**src/rtl/xillybus_arb_pkg.sv**
```systemverilog
// rtl/xillybus_arb_pkg.sv - shared types, header layout and round-robin picker for the read arbiter
package xillybus_arb_pkg;

    localparam logic [7:0] HDR_MAGIC     = 8'hA5;
    localparam int         HDR_MAGIC_LSB = 24;
    localparam int         HDR_GNT_LSB   = 16;
    localparam int         HDR_LEN_LSB   = 0;

    typedef enum logic [2:0] {
        ST_IDLE,
        ST_ARB,
        ST_HDR,
        ST_DATA,
        ST_DRAIN
    } arb_state_t;

    typedef struct packed {
        logic       hit;
        logic [2:0] idx;
    } rr_pick_t;

    // Rotate the request mask so ptr sits at bit 0, take the lowest set bit, then map back.
    function automatic rr_pick_t rr_pick(input logic [7:0] req, input logic [2:0] ptr, input int n);
        rr_pick_t   r;
        logic [7:0] rot;
        logic [2:0] src;
        r.hit = 1'b0;
        r.idx = 3'd0;
        rot   = '0;
        for (int k = 0; k < 8; k++) begin
            if (k < n) begin
                src    = 3'((int'(ptr) + k) % n);
                rot[k] = req[src];
            end
        end
        for (int k = 7; k >= 0; k--) begin
            if (k < n && rot[k]) begin
                r.hit = 1'b1;
                r.idx = 3'((int'(ptr) + k) % n);
            end
        end
        return r;
    endfunction

    function automatic logic [31:0] make_hdr(input logic [2:0] gnt, input logic [15:0] len);
        logic [31:0] h;
        h = '0;
        h[HDR_MAGIC_LSB +: 8] = HDR_MAGIC;
        h[HDR_GNT_LSB +: 3]   = gnt;
        h[HDR_LEN_LSB +: 16]  = len;
        return h;
    endfunction

endpackage

```
**src/rtl/xillybus_out_fifo2.sv**
```systemverilog
// rtl/xillybus_out_fifo2.sv - two-entry standard-read output FIFO with synchronous clear
module xillybus_out_fifo2 (
    input  logic        clk,
    input  logic        rst_n,
    input  logic        clear,
    input  logic        push,
    input  logic [31:0] push_data,
    input  logic        pop,
    output logic [31:0] head,
    output logic        full,
    output logic        empty
);

    logic [31:0] mem0, mem1;
    logic        wr_ptr, rd_ptr;
    logic [1:0]  count;
    logic        push_ok, pop_ok;

    assign full    = (count == 2'd2);
    assign empty   = (count == 2'd0);
    assign pop_ok  = pop && !empty;
    // A full FIFO still accepts a word when the head leaves in the same cycle.
    assign push_ok = push && (!full || pop_ok);
    assign head    = rd_ptr ? mem1 : mem0;

    always_ff @(posedge clk or negedge rst_n) begin
        if (!rst_n) begin
            mem0   <= '0;
            mem1   <= '0;
            wr_ptr <= 1'b0;
            rd_ptr <= 1'b0;
            count  <= 2'd0;
        end else if (clear) begin
            wr_ptr <= 1'b0;
            rd_ptr <= 1'b0;
            count  <= 2'd0;
        end else begin
            if (push_ok) begin
                if (wr_ptr) mem1 <= push_data;
                else        mem0 <= push_data;
                wr_ptr <= ~wr_ptr;
            end
            if (pop_ok) rd_ptr <= ~rd_ptr;
            count <= count + {1'b0, push_ok} - {1'b0, pop_ok};
        end
    end

endmodule

```
**src/rtl/xillybus_rd_arbiter.sv**
```systemverilog
// rtl/xillybus_rd_arbiter.sv - round-robin burst arbiter of N_SRC producers onto the xillybus 32-bit read stream
module xillybus_rd_arbiter
    import xillybus_arb_pkg::*;
#(
    parameter int N_SRC     = 4,
    parameter int MAX_BURST = 64,
    parameter int LVL_W     = 16
) (
    input  logic                   bus_clk,
    input  logic                   trn_reset_n,
    input  logic                   user_r_read_32_open,
    input  logic                   user_r_read_32_rden,
    output logic [31:0]            user_r_read_32_data,
    output logic                   user_r_read_32_empty,
    output logic                   user_r_read_32_eof,
    input  logic [N_SRC-1:0]       s_valid,
    input  logic [32*N_SRC-1:0]    s_data,
    input  logic [LVL_W*N_SRC-1:0] s_level,
    input  logic [N_SRC-1:0]       s_eof,
    output logic [N_SRC-1:0]       s_ready
);

    localparam int               CMP_W   = (LVL_W > 16) ? LVL_W : 16;
    localparam logic [CMP_W-1:0] MAX_LEN = CMP_W'(MAX_BURST);

    arb_state_t         state;
    logic [2:0]         ptr, gnt;
    logic [15:0]        len;
    logic [8*LVL_W-1:0] lvl_all;
    logic [255:0]       data_all;
    logic [7:0]         valid_all, req, ready_all;
    rr_pick_t           pick;
    logic [LVL_W-1:0]   sel_lvl;
    logic [CMP_W-1:0]   lvl_ext;
    logic [15:0]        burst_len;
    logic               cur_valid;
    logic [31:0]        cur_data;
    logic               hdr_push, data_push, push, pop, eof_cond;
    logic [31:0]        push_data, head;
    logic               fifo_full, fifo_empty;
    logic               open;

    assign open = user_r_read_32_open;

    // Widen every per-source bus to 8 lanes so the 3-bit grant can index without range games.
    always_comb begin
        lvl_all                      = '0;
        lvl_all[N_SRC*LVL_W-1:0]     = s_level;
        data_all                     = '0;
        data_all[N_SRC*32-1:0]       = s_data;
        valid_all                    = '0;
        valid_all[N_SRC-1:0]         = s_valid;
        for (int i = 0; i < 8; i++) begin
            req[i] = |lvl_all[i*LVL_W +: LVL_W];
        end
    end

    assign pick      = rr_pick(req, ptr, N_SRC);
    assign sel_lvl   = lvl_all[pick.idx*LVL_W +: LVL_W];
    assign lvl_ext   = CMP_W'(sel_lvl);
    assign burst_len = (lvl_ext > MAX_LEN) ? MAX_LEN[15:0] : lvl_ext[15:0];

    assign cur_valid = valid_all[gnt];
    assign cur_data  = data_all[{gnt, 5'd0} +: 32];

    assign hdr_push  = (state == ST_HDR) && !fifo_full;
    assign data_push = (state == ST_DATA) && !fifo_full && cur_valid;
    assign push      = open && (hdr_push || data_push);
    assign push_data = (state == ST_HDR) ? make_hdr(gnt, len) : cur_data;
    assign pop       = open && user_r_read_32_rden;

    // The pop strobe follows open combinationally so a closing host stops the source at once.
    assign ready_all = (open && data_push) ? (8'd1 << gnt) : 8'd0;
    assign s_ready   = ready_all[N_SRC-1:0];

    assign eof_cond  = (&s_eof) && !(|req) && (state == ST_ARB) && fifo_empty;

    assign user_r_read_32_empty = fifo_empty;

    xillybus_out_fifo2 u_fifo (
        .clk       (bus_clk),
        .rst_n     (trn_reset_n),
        .clear     (!open),
        .push      (push),
        .push_data (push_data),
        .pop       (pop),
        .head      (head),
        .full      (fifo_full),
        .empty     (fifo_empty)
    );

    always_ff @(posedge bus_clk or negedge trn_reset_n) begin
        if (!trn_reset_n) begin
            state               <= ST_IDLE;
            ptr                 <= 3'd0;
            gnt                 <= 3'd0;
            len                 <= 16'd0;
            user_r_read_32_data <= 32'd0;
            user_r_read_32_eof  <= 1'b0;
        end else begin
            if (pop && !fifo_empty) user_r_read_32_data <= head;

            if (!open)         user_r_read_32_eof <= 1'b0;
            else if (eof_cond) user_r_read_32_eof <= 1'b1;

            if (state == ST_DRAIN) begin
                state <= ST_IDLE;
            end else if (!open && state != ST_IDLE) begin
                state <= ST_DRAIN;
            end else begin
                case (state)
                    ST_IDLE: if (open) state <= ST_ARB;
                    ST_ARB: begin
                        if (pick.hit) begin
                            gnt   <= pick.idx;
                            len   <= burst_len;
                            ptr   <= (int'(pick.idx) == N_SRC - 1) ? 3'd0 : pick.idx + 3'd1;
                            state <= ST_HDR;
                        end
                    end
                    ST_HDR: if (!fifo_full) state <= ST_DATA;
                    ST_DATA: begin
                        if (data_push) begin
                            len <= len - 16'd1;
                            if (len == 16'd1) state <= ST_ARB;
                        end
                    end
                    default: state <= ST_IDLE;
                endcase
            end
        end
    end

endmodule
```
**config.mk**
```make
export PLATFORM = ihp-sg13g2
export DESIGN_NAME = xillybus_rd_arbiter
export DESIGN_NICKNAME = d
export VERILOG_FILES = /design/src/rtl/xillybus_arb_pkg.sv /design/src/rtl/xillybus_out_fifo2.sv /design/src/rtl/xillybus_rd_arbiter.sv
export SDC_FILE = /design/constraint.sdc
export NUM_CORES = 1
export LEC_CHECK = 0
export BUFFER_PORTS_ARGS = -buffer_cell sg13g2_buf_4
export CAP_MARGIN = 40
export CORE_UTILIZATION = 52
export CTS_BUF_LIST = sg13g2_buf_4
export CTS_CLUSTER_SIZE = 6
export DETAILED_ROUTE_END_ITERATION = 10
export GPL_TIMING_DRIVEN = 0
export PLACE_DENSITY = 0.77
export RECOVER_POWER = 100
export REMOVE_ABC_BUFFERS = 1
export SYNTH_ARGS = -nofsm -noshare
export SYNTH_HDL_FRONTEND = slang
export SYNTH_SLANG_ARGS = --single-unit
```
**constraint.sdc**
```tcl
create_clock -name bus_clk -period 3.8 [get_ports bus_clk]
set_clock_uncertainty 0.15 [all_clocks]
set_input_delay 0.38 -clock bus_clk [delete_from_list [all_inputs] [get_ports bus_clk]]
set_output_delay 0.38 -clock bus_clk [all_outputs]
set_load 0.02 [all_outputs]
```
==> results of run 1 <==
[critical path, cell delays in order (launching register included)]
cell      delay, ns
dfrbpq_1       0.17
buf_1          0.17
buf_1          0.35
mux4_1         0.17
nor2b_1        0.16
nand3_1        0.24
buf_1          0.23
inv_1          0.16
a21oi_1        0.16
nor2_2         0.09
buf_1          0.17
buf_1          0.22
buf_1          0.28
mux2_1         0.22
[layer usage]
metal	share of wire (%)	GRT usage, %	wire length [um]
Metal5	0.076	0	25
Metal4	2.0	0.2072	647
Metal3	46	19.22	15080
Metal2	52	29.04	17000
[logic make-up after synthesis]
logic type	synth area share (%)
buffers and inverters	4.554
DFF	47.65
muxes	19.40
and+or+nand+nor	16.31
xor gates and xnor gates	1.138
AOI/OAI and AO/OA	10.96
[cell usage in the layout (no fill, tap or decap), types with 12 or more instances in the layout]
master / synthesis / layout
nor3_1: 21 / 22
mux2_1: 67 / 67
nor4_1: 12 / 13
a21oi_1: 74 / 75
inv_1: 17 / 22
buf_1: 29 / 123
nor2b_1: 39 / 39
mux4_1: 33 / 33
nand2_1: 49 / 49
dfrbpq_1: 124 / 124
nor2_1: 65 / 65
o21ai_1: 54 / 54
or2_1: 12 / 12
buf_4: 9 / 249
[repair_timing]
action / in CTS / in global routing
hold endpoints to repair: 0 / 1
setup buffers: 0 / 0
hold buffers: 0 / 1
[worst paths after layout]
path	depth (start not counted)	start	to	slack (ns)
hold / removal	5	s_eof[0]	user_r_read_32_eof	0.11
max in group asynchronous	6	trn_reset_n	u_fifo.mem0[6]	2.26
setup reg to reg	13	gnt[1]	u_fifo.mem0[15]	0.74
setup / recovery	13	gnt[1]	u_fifo.mem0[15]	0.74
min in group asynchronous	3	trn_reset_n	state[1]	0.52
hold reg to reg	2	u_fifo.mem0[20]	u_fifo.mem0[20]	0.14
[stage by stage]
stage	worst slack, ns	instances
global route	0.4822	1018
detailed placement	0.8915	964
finish	0.7377	1018
CTS	0.8765	1017
global placement	-0.5979	880
floorplan	0.6407	639
[registers in the layout, indices dropped and copies added, names as in the netlist, 2 cells and up]
signal / flops
ptr: 2
u_fifo.mem0: 32
u_fifo.count: 2
len: 16
user_r_read_32_data: 32
u_fifo.mem1: 32
gnt: 2
state: 3
[layout make-up]
class | count | area (um2)
fill | 1102 | 7359
sequential | 124 | 6075
multi-input combinational | 497 | 6071
timing repair buffer | 326 | 3841
clock buffer | 49 | 711.2
inverter | 18 | 97.98
clock inverter | 4 | 21.77
[power breakdown]
group | internal, uW | switching, uW | total, uW
clock network | 472 | 358 | 830
logic | 867 | 789 | 1660
registers | 2380 | 153 | 2530
total | 3720 | 1300 | 5020
==> flow_summary_export.csv, run 1 <==
group,metric,value,unit
run_status,status,"finished, violations left",
run_status,violations,"fanout limit",
worst_setup_path,cp.required,3.90,ns
timing,tns,0,ns
worst_setup_path,crit_type,"reg2reg",
timing,slew_headroom,71.34,%
die,die_w,191.6,um
timing,rsz0062_at_grt,"false",
die,die_h,191.6,um
power_and_ir_drop,powerDensity,298.4,mW/mm2
worst_setup_path,worstPathArrival,3.16,ns
grt,antenna_found_initial,0,
clock_network,cts_root_buffer,"buf_4",
routing,drc_errors,0,
final_layout,diodes,0,
timing,drv_fanout,1,
routing,drt_pass1_iterations,4,
die,tapcell.inserted,0,
routing,post_drt_wl_per_cell,32.18,um
worst_setup_path,start_kind,"flop",
clock_network,cts_made_buffers,49,
yosys,synth_seq_cells,124,
clock_network,cts.path.max_buffers,3,
run,maxCapViolations,0,
power_and_ir_drop,power,5018,uW
timing,period_needed,3.062,ns
die,core,0.02418,mm2
routing,routed_wl,32760,um
worst_hold_path,hold_class,"in2reg",
final_layout,syn_to_final_growth,31.91,%
clock_network,path_clk_slew,0.04,ns
placed_design,dpl-instance-area,0.01638,mm2
timing,hold_viol_final,0,
clock_network,cts-resized-gates,0,
yosys,synth_top_area_cell,"dfrbpq_1",
yosys,syn-instance-count,692,
yosys,synth.most_common_cell,"dfrbpq_1",
final_layout,nets,1220,
placed_design,io_buffer_count,241,
die,io_pins,242,
final_layout,utilization,69.56,%
timing,fin_crit_sh,80.59,%
routing,drtIter0Drc,360,
routing,antenna_left,0,
final_layout,finalInstanceArea,0.01682,mm2
timing,max_freq,326.5,MHz
yosys,synth_top_area_share,47.65,%
timing,hold_slack,0.1061,ns
grt,track_usage,11.86,%
yosys,syn_area,0.01275,mm2
yosys,avgSynthCellArea,18.42,um2
grt,grt_pass1_vias,6847,
power_and_ir_drop,leakagePower,0.5897,uW
clock_network,clock_latency,0.38,ns
worst_setup_path,setup.worst_path.end_class,"flop",
die,start_util,52.74,%
yosys,ys_types,34,
yosys,synth_ff_type,"dfrbpq_1",
yosys,synthTopCellsByCount,"124 x dfrbpq_1, 74 x a21oi_1, 67 x mux2_1, 65 x nor2_1, 54 x o21ai_1",
die,num_rows,41,
clock_network,cts_tree,"done",
grt,grt_overflow_total,0,
clock_network,clock_sinks,124,
routing,num_vias,6349,
worst_setup_path,critPathMaxFanout,8,
placed_design,dp.final_hpwl,26620,um
yosys,ys_seq_area_share,47.65,%
timing,finalMaxSlewViolations,0,
grt,grt_first_pass_wirelength,49740,um
clock_network,htreeDepth,5,
timing,setup_viol_count_final,0,
power_and_ir_drop,ir_drop,7701,uV
yosys,synth_area_leaders,"dfrbpq_1 48%, mux4_1 9.9%, mux2_1 9.5%",
timing,tightest_slew,0.7186,ns
die,dieArea,0.03670,mm2
routing,vias_per_cell,6.237,
placed_design,place_congestion,0.6312,
grt,grt_max_degree,17,
final_layout,post_route_cells_drive_above_1_share,25.15,%
yosys,yosys_warnings,1,
Note: power is estimated with default switching activity, not from simulation.
==> inputs of run 2 (changes only) <==
==> constraint.sdc (replaced) <==
create_clock -name bus_clk -period 2.9 [get_ports bus_clk]
set_clock_uncertainty 0.15 [all_clocks]
set_input_delay 0.29 -clock bus_clk [delete_from_list [all_inputs] [get_ports bus_clk]]
set_output_delay 0.29 -clock bus_clk [all_outputs]
set_load 0.02 [all_outputs]
==> flow_summary_export.csv, run 2 (synthesized netlist as in run 1, its figures left out) <==
group,metric,value,unit
worst_setup_path,cp_common_cell,"buf_1",
timing,max_freq,379.1,MHz
worst_setup_path,critPathSlowestCell,"buf_2",
grt,track_usage,11.87,%
worst_setup_path,reg2regPathDepth,12,
clock_network,path_clk_slew,0.04,ns
worst_setup_path,slowest_delay,0.25,ns
timing,slew_headroom,69.60,%
die,dieArea,0.03670,mm2
timing,tightest_slew,0.7621,ns
routing,routed_wl,32750,um
power_and_ir_drop,leakagePower,0.5890,uW
timing,tns,0,ns
die,die_w,191.6,um
worst_hold_path,holdCritStartpoint,"s_eof[0]",
final_layout,final_cell_mix,"250 x buf_4, 124 x dfrbpq_1, 118 x buf_1",
timing,hold_viol_final,0,
die,tapcell.inserted,0,
placed_design,io_buffer_count,241,
final_layout,nets,1220,
timing,setup_viol_count_final,0,
placed_design,place_congestion,0.6312,
clock_network,cts_tree,"done",
timing,fin_crit_sh,90.96,%
grt,grt_pass1_vias,6863,
power_and_ir_drop,ir_drop,7910,uV
worst_hold_path,holdPathStages,5,
routing,antenna_left,0,
worst_setup_path,worstPathArrival,2.74,ns
routing,metal3_wirelength,15090,um
timing,rsz0062_at_grt,"false",
routing,drc_errors,0,
grt,grt_overflow_total,0,
final_layout,post_route_cells_drive_above_1_share,25.93,%
worst_setup_path,start_kind,"flop",
final_layout,syn_to_final_growth,32.16,%
clock_network,cts_made_buffers,49,
routing,wl_metal4,755,um
worst_setup_path,setup.worst_path.end_class,"flop",
routing,num_vias,6386,
run,maxCapViolations,0,
routing,wl_metal2,16880,um
clock_network,cts_root_buffer,"buf_4",
die,start_util,52.74,%
die,io_pins,242,
worst_setup_path,crit_type,"reg2reg",
die,die_h,191.6,um
timing,finalMaxSlewViolations,0,
timing,drv_fanout,1,
clock_network,clock_sinks,124,
grt,antenna_found_initial,0,
die,num_rows,41,
routing,drtIter0Drc,364,
final_layout,utilization,69.70,%
clock_network,clock_latency,0.38,ns
worst_setup_path,critPathMaxFanout,8,
die,core,0.02418,mm2
routing,drt_pass1_iterations,4,
final_layout,final_common_cell,"buf_4",
clock_network,htreeDepth,5,
routing,post_drt_wl_per_cell,32.17,um
grt,grt_max_degree,17,
worst_setup_path,reg2reg_to,"u_fifo.mem1[3]",
placed_design,dp.final_hpwl,26620,um
clock_network,cts.path.max_buffers,3,
worst_setup_path,cp.required,3.00,ns
worst_hold_path,hold_class,"in2reg",
routing,vias_per_cell,6.273,
run_status,violations,"fanout limit",
timing,period_needed,2.638,ns
worst_setup_path,timing.rr.start,"gnt[1]",
final_layout,top_regs,"u_fifo.mem0 x32, u_fifo.mem1 x32, user_r_read_32_data x32",
worst_setup_path,ff2ff_setup_slack,0.26,ns
worst_setup_path,path_cells,"buf_1, buf_2, mux4_1, nor2b_1, nand3_1, buf_2, inv_4, a21oi_2, nand2b_1, buf_1, buf_1, mux2_1",
final_layout,diodes,0,
worst_hold_path,worst_hold_path.endpoint,"user_r_read_32_eof",
power_and_ir_drop,powerDensity,390.4,mW/mm2
run_status,status,"finished, violations left",
grt,grt_first_pass_wirelength,49760,um
run 2: cell count changes in the layout (fill, tap and decap cells not counted):
| cell | previous run | this run |
|---|---|---|
| buf_1 | 123 | 118 |
| a21oi_1 | 75 | 74 |
| buf_2 | 0 | 4 |
| nor3_1 | 22 | 21 |
| buf_4 | 249 | 250 |
| inv_1 | 22 | 21 |
| a21oi_2 | 0 | 1 |
| nor3_2 | 1 | 2 |
| inv_4 | 0 | 1 |
run 2: worst max-delay path by stage:
stage	start	slack, ns	endpoint	depth (start not counted)
after floorplan	gnt[0]	-0.26	u_fifo.mem1[0]	7
after global placement	gnt[0]	-1.50	u_fifo.mem1[6]	7
after detailed placement	gnt[1]	-0.008	u_fifo.mem0[31]	13
after CTS	gnt[1]	0.11	u_fifo.mem0[15]	13
after global routing	gnt[1]	0.05	u_fifo.mem1[23]	12
final	gnt[1]	0.26	u_fifo.mem1[3]	12
run 2: through the flow:
step           power [uW]  instance area [um2]  hold WS (ns)  setup slack [ns]  instances
5_1_grt              6869                16850      0.006429           0.04785       1018
3_3_place_gp         5594                15770        0.1203            -1.498        880
6_report             6579                16850       0.01672            0.2622       1018
4_1_cts              6713                17130       0.01756            0.1099       1018
2_1_floorplan        4842                12270        0.1105           -0.2593        639
3_5_place_dp         5626                16380        0.1251         -0.008491        964
run 2: power by group:
group | switching, uW | internal [uW]
logic | 1040 | 1140
registers | 201 | 3120
clock network | 467 | 619
total | 1710 | 4870
run 2: timing repair:
item | in CTS | in global routing
resized for setup | 1 | 3
hold buffers | 1 | 0
setup buffers | 0 | 0
pin swaps | 0 | 0
endpoints found under the hold margin | 3 | 0
endpoints found under the setup margin | 8 | 16
run 2: routing by layer:
layer	GRT usage, %	share of wire [%]
Metal2	29.02	52
Metal3	19.25	46
Metal4	0.2072	2.3
Metal5	0	0.058
run 2: final cells by class:
class,instances,area [um2]
Multi-Input combinational cell,497,6084
Fill cell,1096,7327
Inverter,18,103.4
Timing Repair Buffer,326,3856
Sequential cell,124,6075
Clock inverter,4,21.77
Clock buffer,49,711.2
run 2: worst max-delay path: cells and delay by family, from the launching register on:
family	cells	cell delay (ns)
buffers and inverters	6	1.16
multiplexers	2	0.31
AND/OR/NAND/NOR	3	0.65
flip-flops	1	0.17
AO/OA/AOI/OAI	1	0.08
==> inputs of run 3 (changes only) <==
--- a/config.mk
+++ b/config.mk
@@ -11,7 +11,7 @@
 export CTS_BUF_LIST = sg13g2_buf_4
 export CTS_CLUSTER_SIZE = 6
 export DETAILED_ROUTE_END_ITERATION = 10
-export GPL_TIMING_DRIVEN = 0
+export GPL_TIMING_DRIVEN = 1
 export PLACE_DENSITY = 0.77
 export RECOVER_POWER = 100
 export REMOVE_ABC_BUFFERS = 1
==> flow_summary_export.csv, run 3 (synthesized netlist as in run 1, its figures left out) <==
group,metric,value,unit
timing,setup_viol_count_final,0,
routing,routed_wl,30390,um
final_layout,final_cell_mix,"249 x buf_4, 124 x dfrbpq_1, 115 x buf_1",
timing,slew_headroom,80.47,%
clock_network,path_clk_slew,0.04,ns
timing,period_needed,2.419,ns
worst_setup_path,crit_type,"reg2reg",
clock_network,cts_tree,"done",
power_and_ir_drop,leakagePower,0.5831,uW
timing,rsz0062_at_grt,"false",
power_and_ir_drop,powerDensity,388.4,mW/mm2
worst_setup_path,timing.rr.start,"gnt[0]",
grt,grt_first_pass_wirelength,46680,um
placed_design,place_congestion,0.6244,
timing,fin_crit_sh,83.42,%
worst_setup_path,cp.required,3.00,ns
die,tapcell.inserted,0,
worst_setup_path,setup.worst_path.end_class,"flop",
grt,grt_overflow_total,0,
timing,tightest_slew,0.4898,ns
die,die_w,191.6,um
worst_setup_path,start_kind,"flop",
final_layout,finalInstanceArea,0.01679,mm2
worst_setup_path,worstPathArrival,2.52,ns
routing,num_vias,6210,
timing,max_freq,413.4,MHz
timing,drv_fanout,1,
clock_network,cts.path.max_buffers,3,
grt,antenna_found_initial,0,
routing,vias_per_cell,6.142,
final_layout,fill_cells,1133,
final_layout,post_route_cells_drive_above_1_share,25.32,%
grt,track_usage,10.99,%
final_layout,syn_to_final_growth,31.68,%
grt,grt_pass1_vias,6742,
final_layout,stdcell_count,1011,
worst_hold_path,holdPathStages,5,
die,start_util,52.74,%
worst_hold_path,hold_class,"in2reg",
clock_network,clock_sinks,124,
clock_network,clock_latency,0.38,ns
routing,drc_errors,0,
run_status,status,"finished, violations left",
placed_design,dp_cells,955,
final_layout,nets,1213,
die,die_h,191.6,um
routing,post_drt_wl_per_cell,30.05,um
run,maxCapViolations,0,
routing,wl_metal2,15460,um
die,dieArea,0.03670,mm2
clock_network,htreeDepth,5,
routing,metal3_wirelength,14170,um
die,num_rows,41,
grt,grt_max_degree,17,
final_layout,final_common_cell,"buf_4",
routing,drtIter0Drc,336,
timing,hold_slack,0.05901,ns
run_status,violations,"fanout limit",
worst_setup_path,ff2ff_setup_slack,0.48,ns
routing,drt_pass1_iterations,4,
routing,antenna_left,0,
placed_design,dpl-instance-area,0.01633,mm2
worst_setup_path,reg2reg_to,"u_fifo.mem1[5]",
clock_network,cts_made_buffers,49,
routing,wl_metal4,751,um
die,io_pins,242,
worst_setup_path,reg2regPathDepth,9,
final_layout,top_regs,"u_fifo.mem0 x32, u_fifo.mem1 x32, user_r_read_32_data x32",
worst_setup_path,critPathMaxFanout,8,
die,core,0.02418,mm2
clock_network,cts-resized-gates,0,
timing,finalMaxSlewViolations,0,
placed_design,dp.final_hpwl,25080,um
clock_network,cts_root_buffer,"buf_4",
placed_design,io_buffer_count,241,
final_layout,diodes,0,
power_and_ir_drop,ir_drop,6682,uV
worst_hold_path,holdCritStartpoint,"s_eof[0]",
worst_hold_path,worst_hold_path.endpoint,"user_r_read_32_eof",
timing,hold_viol_final,0,
[run 3: changes by cell type in the layout (fill, tap and decap cells not counted), sizes merged]
cell / change
dlygate4sd2: -1
buf: -8
dlygate4sd3: +2
[run 3: how the worst max path moves through the flow]
| stage | startpoint | endpoint | slack (ns) | cells past startpoint |
|---|---|---|---|---|
| 2_1_floorplan | gnt[0] | u_fifo.mem1[0] | -0.26 | 7 |
| 3_3_place_gp | s_level[41] | len[5] | 0.65 | 10 |
| 3_5_place_dp | s_level[9] | len[5] | 0.55 | 10 |
| 4_1_cts | gnt[0] | s_ready[2] | 0.53 | 6 |
| 5_1_grt | gnt[0] | u_fifo.mem0[31] | 0.28 | 8 |
| 6_report | gnt[0] | u_fifo.mem1[5] | 0.48 | 9 |
[run 3: per-stage QoR]
step | utilization [%] | setup WS [ns] | total power, uW | setup TNS, ns
after floorplan | - | -0.2593 | 4842 | -7.959
after global placement | 67.56 | 0.6505 | 5525 | 0
after detailed placement | 67.56 | 0.5477 | 5601 | 0
after CTS | 70.72 | 0.5324 | 6683 | 0
after global routing | 69.44 | 0.2850 | 6828 | 0
final | 69.44 | 0.4809 | 6520 | 0
[run 3: per-layer routing]
metal,global-route usage (%),vias to the layer above,part of all wire [%]
Metal1,-,3232,-
Metal2,26.32,2866,51
Metal4,0.2437,0,2.5
Metal5,0,-,0
Metal3,18.20,112,47
[run 3: layout make-up]
type / instances / area [um2] / area share (%)
multi-input combinational: 497 / 6082 / 36.23
inverter: 18 / 97.98 / 0.5836
timing repair buffer: 319 / 3801 / 22.64
sequential: 124 / 6075 / 36.18
clock buffer: 49 / 711.2 / 4.236
clock inverter: 4 / 21.77 / 0.1297
[run 3: power breakdown]
group          internal (uW)  switching [uW]  total, uW
combinational           1130             970       2100
clock                    619             467       1090
sequential              3120             221       3340
total                   4860            1660       6520
[run 3: timing repair]
| action | in CTS | in global routing |
|---|---|---|
| setup buffers | 0 | 0 |
| hold buffers | 2 | 1 |
| hold endpoints to repair | 4 | 1 |
[run 3: critical path: stages (launching register included)]
cell and delay (ns):
dfrbpq_1 0.34, mux4_1 0.29, nor2b_1 0.10, nand3_1 0.06, inv_1 0.09, a21oi_1 0.26
nand2b_1 0.29, buf_1 0.26, buf_1 0.24, mux2_1 0.21
